[config.mk]
export PLATFORM = ihp-sg13g2
export DESIGN_NAME = wave_gen_ctrl
export DESIGN_NICKNAME = d
export VERILOG_FILES = /design/src/rtl/wave_gen_ctrl.sv
export SDC_FILE = /design/constraint.sdc
export NUM_CORES = 1
export LEC_CHECK = 0
export BUFFER_PORTS_ARGS = -buffer_cell sg13g2_buf_2
export CORE_MARGIN = 25
export CORE_UTILIZATION = 35
export CTS_CLUSTER_SIZE = 6
export DETAILED_ROUTE_END_ITERATION = 10
export PLACE_DENSITY_LB_ADDON = 0.15
export SYNTH_ARGS = -nofsm -noshare
export SYNTH_HDL_FRONTEND = slang
export SYNTH_SLANG_ARGS = --single-unit
[constraint.sdc]
create_clock -name clk -period 2.7 [get_ports clk]
set_clock_uncertainty 0.1 [all_clocks]
set_input_delay 0.135 -clock clk [delete_from_list [all_inputs] [get_ports clk]]
set_output_delay 0.135 -clock clk [all_outputs]
set_load 0.05 [all_outputs]
[src/rtl/wave_gen_ctrl.sv]
// UART command controller for the waveform generators.
// Ports: clk/reset, rx byte stream in, tx response out, fo/wave_sel/gen_rst_n to generators, busy.
module wave_gen_ctrl #(
  parameter int TIMEOUT_CYC   = 50000,
  parameter int RST_PULSE_CYC = 2
) (
  input  logic       clk,
  input  logic       reset,
  input  logic [7:0] rx_data,
  input  logic       rx_valid,
  output logic [7:0] tx_data,
  output logic       tx_valid,
  input  logic       tx_ready,
  output logic [8:0] fo,
  output logic [1:0] wave_sel,
  output logic       gen_rst_n,
  output logic       busy
);

  localparam int TCW = $clog2(TIMEOUT_CYC + 1);
  localparam int RCW = $clog2(RST_PULSE_CYC + 1);

  localparam logic [TCW-1:0] TMO_LAST = TCW'(TIMEOUT_CYC - 1);
  localparam logic [RCW-1:0] PLS_LAST = RCW'(RST_PULSE_CYC - 1);

  localparam logic [7:0] CMD_F = 8'h46;
  localparam logic [7:0] CMD_W = 8'h57;
  localparam logic [7:0] CMD_R = 8'h52;
  localparam logic [7:0] ACK   = 8'h06;
  localparam logic [7:0] NAK   = 8'h15;

  typedef enum logic [2:0] {
    IDLE,
    GET_P1,
    GET_P2,
    EXEC,
    RESTART,
    SEND
  } state_t;

  state_t state;
  state_t state_nxt;

  logic           is_f;
  logic [7:0]     p1;
  logic [7:0]     p2;
  logic [TCW-1:0] tmo_cnt;
  logic [RCW-1:0] pls_cnt;

  logic       ld_cmd;
  logic       ld_p1;
  logic       ld_p2;
  logic       clr_tmo;
  logic       inc_tmo;
  logic       ld_tx;
  logic [7:0] tx_nxt;
  logic       commit;
  logic       start_pls;

  logic [8:0] f_val;
  logic       f_ok;
  logic       w_ok;
  logic       cmd_ok;
  logic       tmo_exp;
  logic       pls_last;

  assign f_val    = {p1[0], p2};
  assign f_ok     = (f_val != 9'd0) && (f_val <= 9'd400);
  assign w_ok     = (p1 <= 8'd3);
  assign cmd_ok   = is_f ? f_ok : w_ok;
  assign tmo_exp  = (tmo_cnt == TMO_LAST);
  assign pls_last = !gen_rst_n && (pls_cnt == PLS_LAST);

  assign tx_valid = (state == SEND);
  assign busy     = (state != IDLE);

  always_ff @(posedge clk or negedge reset) begin
    if (!reset) begin
      state <= IDLE;
    end else begin
      state <= state_nxt;
    end
  end

  always_comb begin
    state_nxt = state;
    ld_cmd    = 1'b0;
    ld_p1     = 1'b0;
    ld_p2     = 1'b0;
    clr_tmo   = 1'b0;
    inc_tmo   = 1'b0;
    ld_tx     = 1'b0;
    tx_nxt    = 8'h00;
    commit    = 1'b0;
    start_pls = 1'b0;
    unique case (state)
      IDLE: begin
        if (rx_valid) begin
          unique case (1'b1)
            (rx_data == CMD_F),
            (rx_data == CMD_W): begin
              state_nxt = GET_P1;
              ld_cmd    = 1'b1;
              clr_tmo   = 1'b1;
            end
            (rx_data == CMD_R): begin
              state_nxt = RESTART;
              start_pls = 1'b1;
            end
            default: begin
              state_nxt = SEND;
              ld_tx     = 1'b1;
              tx_nxt    = NAK;
            end
          endcase
        end
      end
      GET_P1: begin
        // an arriving byte beats a simultaneous timeout
        if (rx_valid) begin
          ld_p1     = 1'b1;
          clr_tmo   = 1'b1;
          state_nxt = is_f ? GET_P2 : EXEC;
        end else if (tmo_exp) begin
          state_nxt = SEND;
          ld_tx     = 1'b1;
          tx_nxt    = NAK;
        end else begin
          inc_tmo = 1'b1;
        end
      end
      GET_P2: begin
        if (rx_valid) begin
          ld_p2     = 1'b1;
          clr_tmo   = 1'b1;
          state_nxt = EXEC;
        end else if (tmo_exp) begin
          state_nxt = SEND;
          ld_tx     = 1'b1;
          tx_nxt    = NAK;
        end else begin
          inc_tmo = 1'b1;
        end
      end
      EXEC: begin
        state_nxt = SEND;
        ld_tx     = 1'b1;
        tx_nxt    = cmd_ok ? ACK : NAK;
        commit    = cmd_ok;
        start_pls = cmd_ok && !is_f;
      end
      RESTART: begin
        if (pls_last) begin
          state_nxt = SEND;
          ld_tx     = 1'b1;
          tx_nxt    = ACK;
        end
      end
      SEND: begin
        if (tx_ready) begin
          state_nxt = IDLE;
        end
      end
      default: begin
        state_nxt = IDLE;
      end
    endcase
  end

  always_ff @(posedge clk or negedge reset) begin
    if (!reset) begin
      is_f      <= 1'b0;
      p1        <= 8'h00;
      p2        <= 8'h00;
      tmo_cnt   <= '0;
      pls_cnt   <= '0;
      tx_data   <= 8'h00;
      fo        <= 9'd1;
      wave_sel  <= 2'd0;
      gen_rst_n <= 1'b1;
    end else begin
      if (ld_cmd) begin
        is_f <= (rx_data == CMD_F);
      end
      if (ld_p1) begin
        p1 <= rx_data;
      end
      if (ld_p2) begin
        p2 <= rx_data;
      end
      if (clr_tmo) begin
        tmo_cnt <= '0;
      end else if (inc_tmo) begin
        tmo_cnt <= tmo_cnt + TCW'(1);
      end
      if (ld_tx) begin
        tx_data <= tx_nxt;
      end
      if (commit) begin
        if (is_f) begin
          fo <= f_val;
        end else begin
          wave_sel <= p1[1:0];
        end
      end
      // pulse timer runs independently of the FSM so a 'W'
      // restart can overlap the SEND state
      if (start_pls) begin
        gen_rst_n <= 1'b0;
        pls_cnt   <= '0;
      end else if (!gen_rst_n) begin
        if (pls_last) begin
          gen_rst_n <= 1'b1;
        end else begin
          pls_cnt <= pls_cnt + RCW'(1);
        end
      end
    end
  end

endmodule

# Yosys cells after proc, flatten, opt, wreduce, memory -nomap -nowiden
# Cells that the tools add are included.
# word_totals
wordCells	90
regBits	58
output_inout_bits	22
# op_classes
bitwise_logic	1
addsub	2
n_eq_ne	15
n_reduce_logical	16
order_cmp	2
mux	44
# op_table
cell	count
$mux 16	2
$pmux 8 s4	1
$eq 8x7->1 const B	3
$mux 1	21
$mux 3	7
$mux 5	4
$pmux 3 s6	1
$add 16x1->16 const B	1
$eq 16x16->1 const B	1
$le 9x9->1 const B	1
$reduce_bool 9->1	1
$le 8x2->1 const B	1
$mux 8	1
$eq 3x2->1 const B	2
$eq 3x3->1 const B	2
$mux 2	3
$ne 2x2->1 const B	3
$pmux 3 s2	1
$reduce_and 2->1	3
$ne 2x1->1 const B	2
$pmux 1 s2	2
$pmux 1 s4	1
$reduce_or 2->1	2
$eq 3x1->1 const B	1
10 further kinds	13

# Logic depth before layout (Yosys ltp)
# Gate-level depths: netlist of the first run.
# depth
depth_word	7
mapped_depth	7
ltp_nobuf	5

# Worst setup path after synthesis of the first run
# No wires, ideal clock.
# synth_path
kind	reg2reg
start	register tmo_cnt[4]
end	register tmo_cnt[15]
t_arrival_ps	958
path_stages_with_launch	6
path_slack_ps	1522
synth_period_minus_slack_ps	1178
cell_sequence	dfrbpq_1 -> nand4_1 -> nor4_2 -> nand4_1 -> xor2_1 -> nor2_2
# synth_via
elab_chain_cells	5
# synth_rtl
item	line_no	source
start, declared	47	logic [TCW-1:0] tmo_cnt;
start signal, assigned	194	tmo_cnt <= tmo_cnt + TCW'(1);
branches (longest 5 deep; another with $add 16x1->16)	-	
# Parallel ways; which one is timed is not known. The select of a mux whose other input is x is not followed.
# A chain may end at the register's enable or synchronous reset.

# Worst setup path in the final report of the first run
# layout_path
start	register state[0]
end	register fo[2]
# layout_via
elab_chain_cells	3
# layout_rtl
item	line_no	source
start, declared	41	state_t state;
start signal, assigned	81	state <= state_nxt;
$eq 3x2->1	96	unique case (state)
$mux 1	96	
$reduce_and 2->1 (no source line)	-	
end signal, assigned	201	fo <= f_val;
end, declared	14	output logic [8:0] fo,
# No other way between the ends.

==> results of run 1 <==
-- sequential cells by signal, summed over array words and instances, names as in the netlist --
signal / count
gen_rst_n: 1
pls_cnt: 2
wave_sel: 2
tx_data: 3
p1: 8
is_f: 1
p2: 8
state: 3
tmo_cnt: 16
fo: 9
-- synth_stat cells (all sizes together) --
cell / number / area share [%]
nor3: 6 / 1.1
nand3: 11 / 2.1
a22oi: 3 / 0.68
or4: 2 / 0.61
a21o: 2 / 0.53
and2: 6 / 1.1
o21ai: 16 / 3.0
mux2: 22 / 8.4
xor2: 10 / 3.0
a221oi: 2 / 0.61
and3: 3 / 0.80
or3: 5 / 1.3
inv: 10 / 1.1
dfrbpq: 53 / 54
nor4: 6 / 2.3
nand3b: 2 / 0.53
nor2: 20 / 3.2
buf: 13 / 2.6
or2: 7 / 1.3
nand2: 24 / 3.7
nor2b: 3 / 0.65
and4: 1 / 0.30
xnor2: 3 / 0.91
nand4: 10 / 2.3
a21oi: 10 / 2.0
tielo: 1 / 0.15
nand2b: 6 / 1.1
-- how the worst max path moves through the flow --
stage,from,to,slack (ns),depth (start not counted)
2_1_floorplan,tmo_cnt[4],tmo_cnt[15],1.52,5
6_report,state[0],fo[2],1.09,5
4_1_cts,state[0],fo[4],1.10,5
3_3_place_gp,state[0],fo[2],1.12,5
3_5_place_dp,state[0],fo[4],1.13,5
5_1_grt,state[0],fo[2],0.92,5
-- through the flow --
| stage | area (sq um) | utilization [%] |
|---|---|---|
| after floorplan | 4790 | - |
| after global placement | 5050 | 38.3 |
| after detailed placement | 5050 | 38.3 |
| after CTS | 5210 | 39.6 |
| after global routing | 5260 | 39.9 |
| final | 5260 | 39.9 |
-- metal layers --
layer   track usage (%)  share of wire, %
Metal3             7.43                49
Metal4                0              0.14
Metal5                0                 0
Metal2             9.30                51
-- layout make-up --
| class | count | area [sq um] | share of cell area, % |
|---|---|---|---|
| multi-input cells | 180 | 1990 | 37.8 |
| clock inverters | 3 | 16.3 | 0.310 |
| flip-flops and latches | 53 | 2600 | 49.4 |
| repair buffers | 49 | 445 | 8.45 |
| tie cells | 4 | 29.0 | 0.552 |
| inverters | 10 | 54.4 | 1.03 |
| clock buffers | 9 | 131 | 2.48 |
-- cells by family after synthesis --
family	share of synthesized area, %
AOI/OAI and AO/OA	6.88
xor gates and xnor gates	3.95
buffers and inverters	3.76
DFF	54.4
muxes	8.37
other	0.152
and+or+nand+nor	22.5
-- worst max-delay path: cells and delay by family, from the launching register on --
| kind | cells | cell delay [ns] |
|---|---|---|
| buffers and inverters | 1 | 0.22 |
| and+or+nand+nor | 3 | 0.77 |
| muxes | 1 | 0.16 |
| DFF | 1 | 0.24 |
-- timing repair --
item | 4_1_cts | 5_1_grt
endpoints found under the hold margin | 1 | 4
setup buffers | 0 | 0
hold buffers | 1 | 3
-- power by group --
part	internal [uW]	switching [uW]
sequential	1300	89.0
combinational	205	295
clock	126	171
==> run summary, run 1 <==
Critical Path RT: 2.72 ns
Tap cell count: 0
Outcome: complete, no violations
IO buf count: 29
WL final: 8.30 mm
Clk Latency, worst-skew pair: 0.24 ns
Worst-path clk slew: 0.05 ns
Drt pass-1 iters: 4
Bufs on Longest Clock Path: 2
First-pass GRT wire length: 13.1 mm
Dpl cells: 292
Final Hold Slack: 0.0253 ns
Die area: 27800 sq um
Global route total overflow: 0
Pre-CTS WS: 1.13 ns
Fmax achieved: 619 MHz
Leading cell type in the layout, fill and taps excluded: dfrbpq_1
Yosys warnings: 1
Drt wl/cell: 26.9 microns
Crit-path cells: nand2_1 -> nor2_1 -> nand4_1 -> buf_1 -> mux2_1
Synth Cell Area: 4770 sq um
Setup total negative slack: 0 ns
Most frequent cells in the layout: dfrbpq_1, buf_2, nand2_1
Syn Inst Count: 257
Worst R2R Path Depth: 5
Worst-Margin Slew: 0.375 ns
DP Wirelength: 6.34 mm
Pins Over Slew Limit: 0
Critical path type: reg -> reg
Max-fanout violation count: 0
Initial antenna violation count: 0
Fin crit share: 59.8%
Number of DRC markers in iteration 0: 71
VDD IR-drop max: 2910 uV
Boundary Pins: 34
Area Overhead vs Synth: 10.2%
Placer Congestion: 0.487
Root Driver: buf_4
Metal2 WL: 4.21 mm
Crit path largest cell delay: 0.42 ns
Antenna Nets Post-Route: 0
Vias in the first global route: 2022
Netlist cell types: 34
Htree depth: 3
RSZ-0062 raised after global routing: no
CP arrival: 1.64 ns
Via density per instance: 6.09
Crit path max fanout: 6
Reg2reg setup slack: 1.09 ns
Worst hold-check path type: in -> reg
Post-cts repair resize count: 0
TritonCTS buffer count: 9
Die span in x: 167 microns
Hold Crit Depth: 3
Final WS setup: 1.09 ns
Metal4 wire len: 12 microns
Core area: 13200 sq um
Final Hold Vio Count: 0
Number of max-cap violations: 0
DR WL Metal3: 4.08 mm
Hold Startpoint: rx_data[6]
CTS tree: done
Total chip power: 2190 uW
Drt drc: 0
Sequential element share of the synthesized area: 54.4%
Worst reg2reg endpoint: fo[2]
Sink Count: 53
Worst hold endpoint: p2[6]
Largest net degree at the start of global routing: 9
Gr usage total: 4.14%
Share of cells above drive strength 1: 14.9%
Fill cells: 818
Via count: 1877
P_leak: 0.517 uW
Number of synthesized register bits: 53
Final std cells w/o fill: 308
Die Span Y: 167 microns
Critical-path top delay cell: nand4_1
Worst r2r src: state[0]
Setup crit end kind: flop
Diode count: 0
Pwr Density: 417 nW/um^2
Crit start category: flop
Final setup viols: 0
Nets: 319
Starting density of the core: 36.2%
Max-Slew Margin vs Limit: 85.0%
Tmin final: 1.61 ns
Synth Area per Inst: 18.6 sq um
Rows: 30
Power figures use the tool's default switching activity.
==> run 2: changes to the inputs <==
==> constraint.sdc (replaced) <==
create_clock -name clk -period 1.4 [get_ports clk]
set_clock_uncertainty 0.1 [all_clocks]
set_input_delay 0.07 -clock clk [delete_from_list [all_inputs] [get_ports clk]]
set_output_delay 0.07 -clock clk [all_outputs]
set_load 0.05 [all_outputs]
==> run summary, run 2 (synthesis gave the netlist of run 1 again) <==
Outcome: complete, no violations
Metal4 wire len: 95 microns (+690%)
Hold Crit Depth: 5 (+2)
Global route total overflow: 0 (unchanged)
Drt wl/cell: 25.5 microns (-5.3%)
Final Hold Vio Count: 0 (unchanged)
Vias in the first global route: 2220 (+9.8%)
Crit start category: flop
Antenna Nets Post-Route: 0 (unchanged)
DR WL Metal3: 4.11 mm (+0.78%)
Drt pass-1 iters: 4 (unchanged)
Leading cell type in the layout, fill and taps excluded: dfrbpq_1
VDD IR-drop max: 8940 uV (+210%)
Number of DRC markers in iteration 0: 117 (+65%)
Max-Slew Margin vs Limit: 89.5% (+4.4 points)
Pre-CTS WS: 0.0940 ns (-1.04 ns)
GR Util Metal4: 0% (unchanged)
Crit path max fanout: 5 (-1)
Total chip power: 4250 uW (+94%)
Metal2 WL: 4.26 mm (+1.4%)
Sink Count: 53 (unchanged)
Fin crit share: 92.6% (+33 points)
Metal2 Use GR: 10.2% (+0.90 points)
Drt drc: 0 (unchanged)
Biggest register: tmo_cnt
Via count: 1954 (+4.1%)
Core area: 13200 sq um (unchanged)
Comb pwr share: 23.6% (+0.8 points)
Nets: 343 (+7.5%)
Most frequent cells in the layout: dfrbpq_1, buf_2, buf_1
Root Driver: buf_4
Rows: 30 (unchanged)
Die span in x: 167 microns (unchanged)
Diode count: 0 (unchanged)
IO buf count: 29 (unchanged)
Critical Path RT: 1.42 ns (-1.30 ns)
Gr usage total: 4.37% (+0.23 points)
P_sw: 1070 uW (+93%)
Via density per instance: 5.89 (-3.4%)
Bufs on Longest Clock Path: 2 (unchanged)
Worst-Margin Slew: 0.264 ns (-0.111 ns)
Htree depth: 3 (unchanged)
Die area: 27800 sq um (unchanged)
Worst R2R Path Depth: 5 (unchanged)
Boundary Pins: 34 (unchanged)
Die Span Y: 167 microns (unchanged)
P_leak: 0.505 uW (-2.3%)
Fill cells: 815 (-0.37%)
Fmax achieved: 771 MHz (+25%)
Starting density of the core: 36.2% (unchanged)
Largest net degree at the start of global routing: 9 (unchanged)
Clk Latency, worst-skew pair: 0.24 ns (about the same)
Clock power share: 13.4% (-0.2 points)
Initial antenna violation count: 0 (unchanged)
Tap cell count: 0 (unchanged)
WL final: 8.47 mm (+2.1%)
GR Util Metal3: 7.55% (+0.11 points)
RSZ-0062 raised after global routing: yes
TritonCTS buffer count: 9 (unchanged)
DP Wirelength: 6.59 mm (+3.9%)
Pins Over Slew Limit: 0 (unchanged)
Biggest registers after layout: tmo_cnt: 16 flops, fo: 9 flops
Tmin final: 1.30 ns (-0.318 ns)
Area Overhead vs Synth: 15.6%
Number of max-cap violations: 0 (unchanged)
Register area: 2600 sq um (unchanged)
Max-fanout violation count: 0 (unchanged)
CP arrival: 1.32 ns (-0.32 ns)
Final setup viols: 0 (unchanged)
Share of cells above drive strength 1: 16.3% (+1.3 points)
Most Used Layer, Global Route: Metal2
Reg2reg setup slack: 0.10 ns (-0.98 ns)
Worst reg2reg endpoint: tmo_cnt[7]
First-pass GRT wire length: 13.9 mm (+5.4%)
Largest register FFs: 16 (unchanged)
Worst r2r src: tmo_cnt[2]
Int Power: 3180 uW (+95%)
Worst hold-check path type: in -> reg
Sequential power share: 63.0% (-0.6 points)
Pwr Density: 771 nW/um^2 (+85%)
Worst-path clk slew: 0.05 ns (about the same)
Worst hold endpoint: state[2]
CTS tree: done
Setup crit end kind: flop
Placer Congestion: 0.483 (-0.68%)
Hold Startpoint: tx_ready
Net Sw Frac: 25.2% (-0.15 points)
Critical path type: reg -> reg
Final WS setup: 0.104 ns (-0.982 ns)
Multi-input gate area: 1990 sq um (unchanged)
-- run 2: power by group through the flow --
stage	clock, uW	combinational (uW)	sequential [uW]
after floorplan	0	712	2720
after global placement	0	985	2710
after detailed placement	0	988	2720
after CTS	602	1010	2690
after global routing	655	1120	2720
final	571	1000	2680
-- run 2: per-layer routing --
layer / vias to the layer above / share of wire (%)
Metal4: 0 / 1.1
Metal3: 22 / 49
Metal5: - / 0
Metal2: 851 / 50
Metal1: 1081 / -
-- run 2: cell type report --
class | instances | share of cell area (%)
flip-flops and latches | 53 | 47.1
multi-input cells | 180 | 36.0
repair buffers | 73 | 12.7
clock buffers | 9 | 2.37
inverters | 10 | 0.987
tie cells | 4 | 0.526
clock inverters | 3 | 0.296
-- run 2: critical path, cell delays in order (launching register included) --
cell and delay (ns):
dfrbpq_1 0.23, nand4_1 0.24, nor3_1 0.25, nand4_1 0.18
xor2_1 0.13, nor2_1 0.05
-- run 2: worst max path at each step --
stage,startpoint,to
floorplan,tmo_cnt[4],tmo_cnt[15]
finish,tmo_cnt[2],tmo_cnt[7]
detailed placement,p2[0],fo[2]
global route,tmo_cnt[2],tmo_cnt[7]
global placement,p2[2],fo[4]
CTS,p2[0],fo[2]
-- run 2: through the flow --
stage | cells | hold WS, ns | util [%] | TNS (ns) | area (sq um)
after CTS | 330 | 0.0375 | 41.7 | 0 | 5500
final | 332 | 0.0445 | 41.9 | 0 | 5520
after floorplan | 260 | 0.0670 | - | 0 | 4790
after detailed placement | 308 | 0.177 | 39.4 | 0 | 5190
after global placement | 308 | 0.173 | 39.4 | 0 | 5190
after global routing | 332 | 0.0708 | 41.9 | -0.00130 | 5520
-- run 2: timing repair --
action	in CTS	in global routing
hold buffers	10	0
gates resized for setup	0	1
setup endpoints to repair	0	9
endpoints found under the hold margin	21	0
setup buffers	0	2
==> run 3: changes to the inputs <==
--- a/config.mk
+++ b/config.mk
@@ -7,7 +7,7 @@
 export LEC_CHECK = 0
 export BUFFER_PORTS_ARGS = -buffer_cell sg13g2_buf_2
 export CORE_MARGIN = 25
-export CORE_UTILIZATION = 35
+export CORE_UTILIZATION = 62
 export CTS_CLUSTER_SIZE = 6
 export DETAILED_ROUTE_END_ITERATION = 10
 export PLACE_DENSITY_LB_ADDON = 0.15
==> constraint.sdc (replaced) <==
create_clock -name clk -period 1.6 [get_ports clk]
set_clock_uncertainty 0.1 [all_clocks]
set_input_delay 0.08 -clock clk [delete_from_list [all_inputs] [get_ports clk]]
set_output_delay 0.08 -clock clk [all_outputs]
set_load 0.05 [all_outputs]
==> run summary, run 3 (synthesis gave the netlist of run 1 again) <==
Final setup viols: 0 (unchanged)
Most frequent cells in the layout: dfrbpq_1, buf_2, nand2_1
Bufs on Longest Clock Path: 2 (unchanged)
Dpl cells: 295 (-4.2%)
GR Util Metal3: 9.32% (+1.8 points)
Crit path max fanout: 5 (unchanged)
Final Hold Vio Count: 0 (unchanged)
Hold Startpoint: tx_ready
Area Overhead vs Synth: 13.3%
DR WL Metal3: 3.63 mm (-12%)
Tmin final: 1.50 ns
Drt drc: 0 (unchanged)
Drt wl/cell: 24.6 microns (-3.4%)
VDD IR-drop max: 2980 uV (-67%)
First-pass GRT wire length: 12.8 mm (-7.3%)
Rows: 22 (-27%)
Final std cells w/o fill: 318 (-4.2%)
Root Driver: buf_4
Number of DRC markers in iteration 0: 110 (-6.0%)
Clk Latency, worst-skew pair: 0.23 ns (about the same)
Nets: 329 (-4.1%)
Total chip power: 3700 uW (-13%)
Leading cell type in the layout, fill and taps excluded: dfrbpq_1
Sink Count: 53 (unchanged)
Net Sw Frac: 25.1% (-0.092 points)
Area of placed instances: 5070 sq um (-2.2%)
Antenna Nets Post-Route: 0 (unchanged)
Finished Cell Area: 5410 sq um (-2.0%)
Fmax achieved: 665 MHz
Placer Congestion: 0.479 (-0.95%)
Clock power share: 13.0% (-0.4 points)
Int Power: 2780 uW (-13%)
Die area: 19000 sq um (-32%)
Setup crit end kind: flop
CP arrival: 1.52 ns (+0.20 ns)
Crit start category: input pin
Boundary Pins: 34 (unchanged)
Most Used Layer, Global Route: Metal2
Metal2 WL: 4.14 mm (-2.8%)
Number of max-cap violations: 0 (unchanged)
Core area: 7220 sq um (-45%)
Max-fanout violation count: 0 (unchanged)
Worst-Margin Slew: 0.311 ns (+0.0471 ns)
Biggest registers after layout: tmo_cnt: 16 flops, fo: 9 flops
GR Util Metal4: 0% (unchanged)
Metal4 wire len: 61 microns (-36%)
Outcome: complete, no violations
Starting density of the core: 66.0% (+30 points)
Htree depth: 3 (unchanged)
Pwr Density: 685 nW/um^2 (-11%)
Sequential power share: 63.7% (+0.7 points)
Largest net degree at the start of global routing: 9 (unchanged)
Initial antenna violation count: 0 (unchanged)
WL final: 7.84 mm (-7.5%)
P_leak: 0.145 uW (-71%)
Worst Setup SP: rx_data[3]
Pins Over Slew Limit: 0 (unchanged)
CTS tree: done
Tap cell count: 0 (unchanged)
Via density per instance: 6.03 (+2.4%)
P_sw: 929 uW (-13%)
Metal2 Use GR: 14.5% (+4.3 points)
Global route total overflow: 0 (unchanged)
Biggest register: tmo_cnt
Fin crit share: 94.0%
Drt pass-1 iters: 4 (unchanged)
Worst r2r src: state[1]
Comb pwr share: 23.3% (-0.3 points)
Largest register FFs: 16 (unchanged)
Diode count: 0 (unchanged)
Worst-path clk slew: 0.05 ns (about the same)
Share of cells above drive strength 1: 15.7% (-0.54 points)
Max-Slew Margin vs Limit: 87.6% (-1.9 points)
TritonCTS buffer count: 9 (unchanged)
Via count: 1917 (-1.9%)
Gr usage total: 5.80% (+1.4 points)
Worst hold-check path type: in -> reg
Setup total negative slack: 0 ns (unchanged)
Die Span Y: 138 microns (-17%)
IO buf count: 29 (unchanged)
Die span in x: 138 microns (-17%)
DP Wirelength: 6.05 mm (-8.2%)
Critical path type: in -> reg
Critical Path RT: 1.62 ns (+0.20 ns)
Vias in the first global route: 2074 (-6.6%)
RSZ-0062 raised after global routing: no
## run 3: metal layers
layer   part of all wire (%)  up-vias
Metal5                     0        -
Metal4                  0.78        0
Metal2                    53      855
Metal3                    46       16
Metal1                     -     1046
## run 3: path summary, 6_finish.rpt
path / cells after the start / slack [ns] / to
worst max-delay path: 8 / 0.1 / is_f
worst min-delay path: 5 / 0.08 / state[2]
worst max register to register: 7 / 0.13 / is_f
worst min register to register: 2 / 0.19 / fo[0]
max in group asynchronous: 4 / 0.61 / tmo_cnt[7]
min in group asynchronous: 2 / 0.33 / p1[7]
## run 3: final cells by class
cell class	count	area [sq um]
inverter	10	54.4
clock buffer	9	131
multi-input combinational	180	1990
sequential	53	2600
timing repair buffer	59	586
tie	4	29.0
fill	317	1820
clock inverter	3	16.3
## run 3: critical path, cell delays in order
cell           delay [ns]
dlygate4sd3_1        0.36
buf_2                0.10
nand2b_1             0.09
nor4_2               0.21
nand4_1              0.16
a21oi_1              0.10
a21oi_1              0.04
dlygate4sd3_1        0.38
## run 3: per-stage QoR
stage	setup WS, ns	hold slack [ns]	utilization (%)
2_1_floorplan	0.422	0.0770	-
5_1_grt	0.0372	0.0743	74.8
3_3_place_gp	0.252	0.173	70.2
3_5_place_dp	0.223	0.178	70.2
4_1_cts	0.0881	0.0652	74.8
6_report	0.0966	0.0791	74.8
## run 3: power by group through the flow
stage | registers, uW | logic (uW) | clock network, uW
6_report | 2360 | 863 | 483
5_1_grt | 2390 | 952 | 549
4_1_cts | 2360 | 863 | 496
3_5_place_dp | 2380 | 844 | 0
3_3_place_gp | 2370 | 819 | 0
2_1_floorplan | 2380 | 623 | 0
## run 3: timing repair
item | 4_1_cts | 5_1_grt
setup buffers | 0 | 0
resized for setup | 0 | 1
setup endpoints to repair | 0 | 1
hold buffers | 11 | 0
endpoints found under the hold margin | 23 | 0
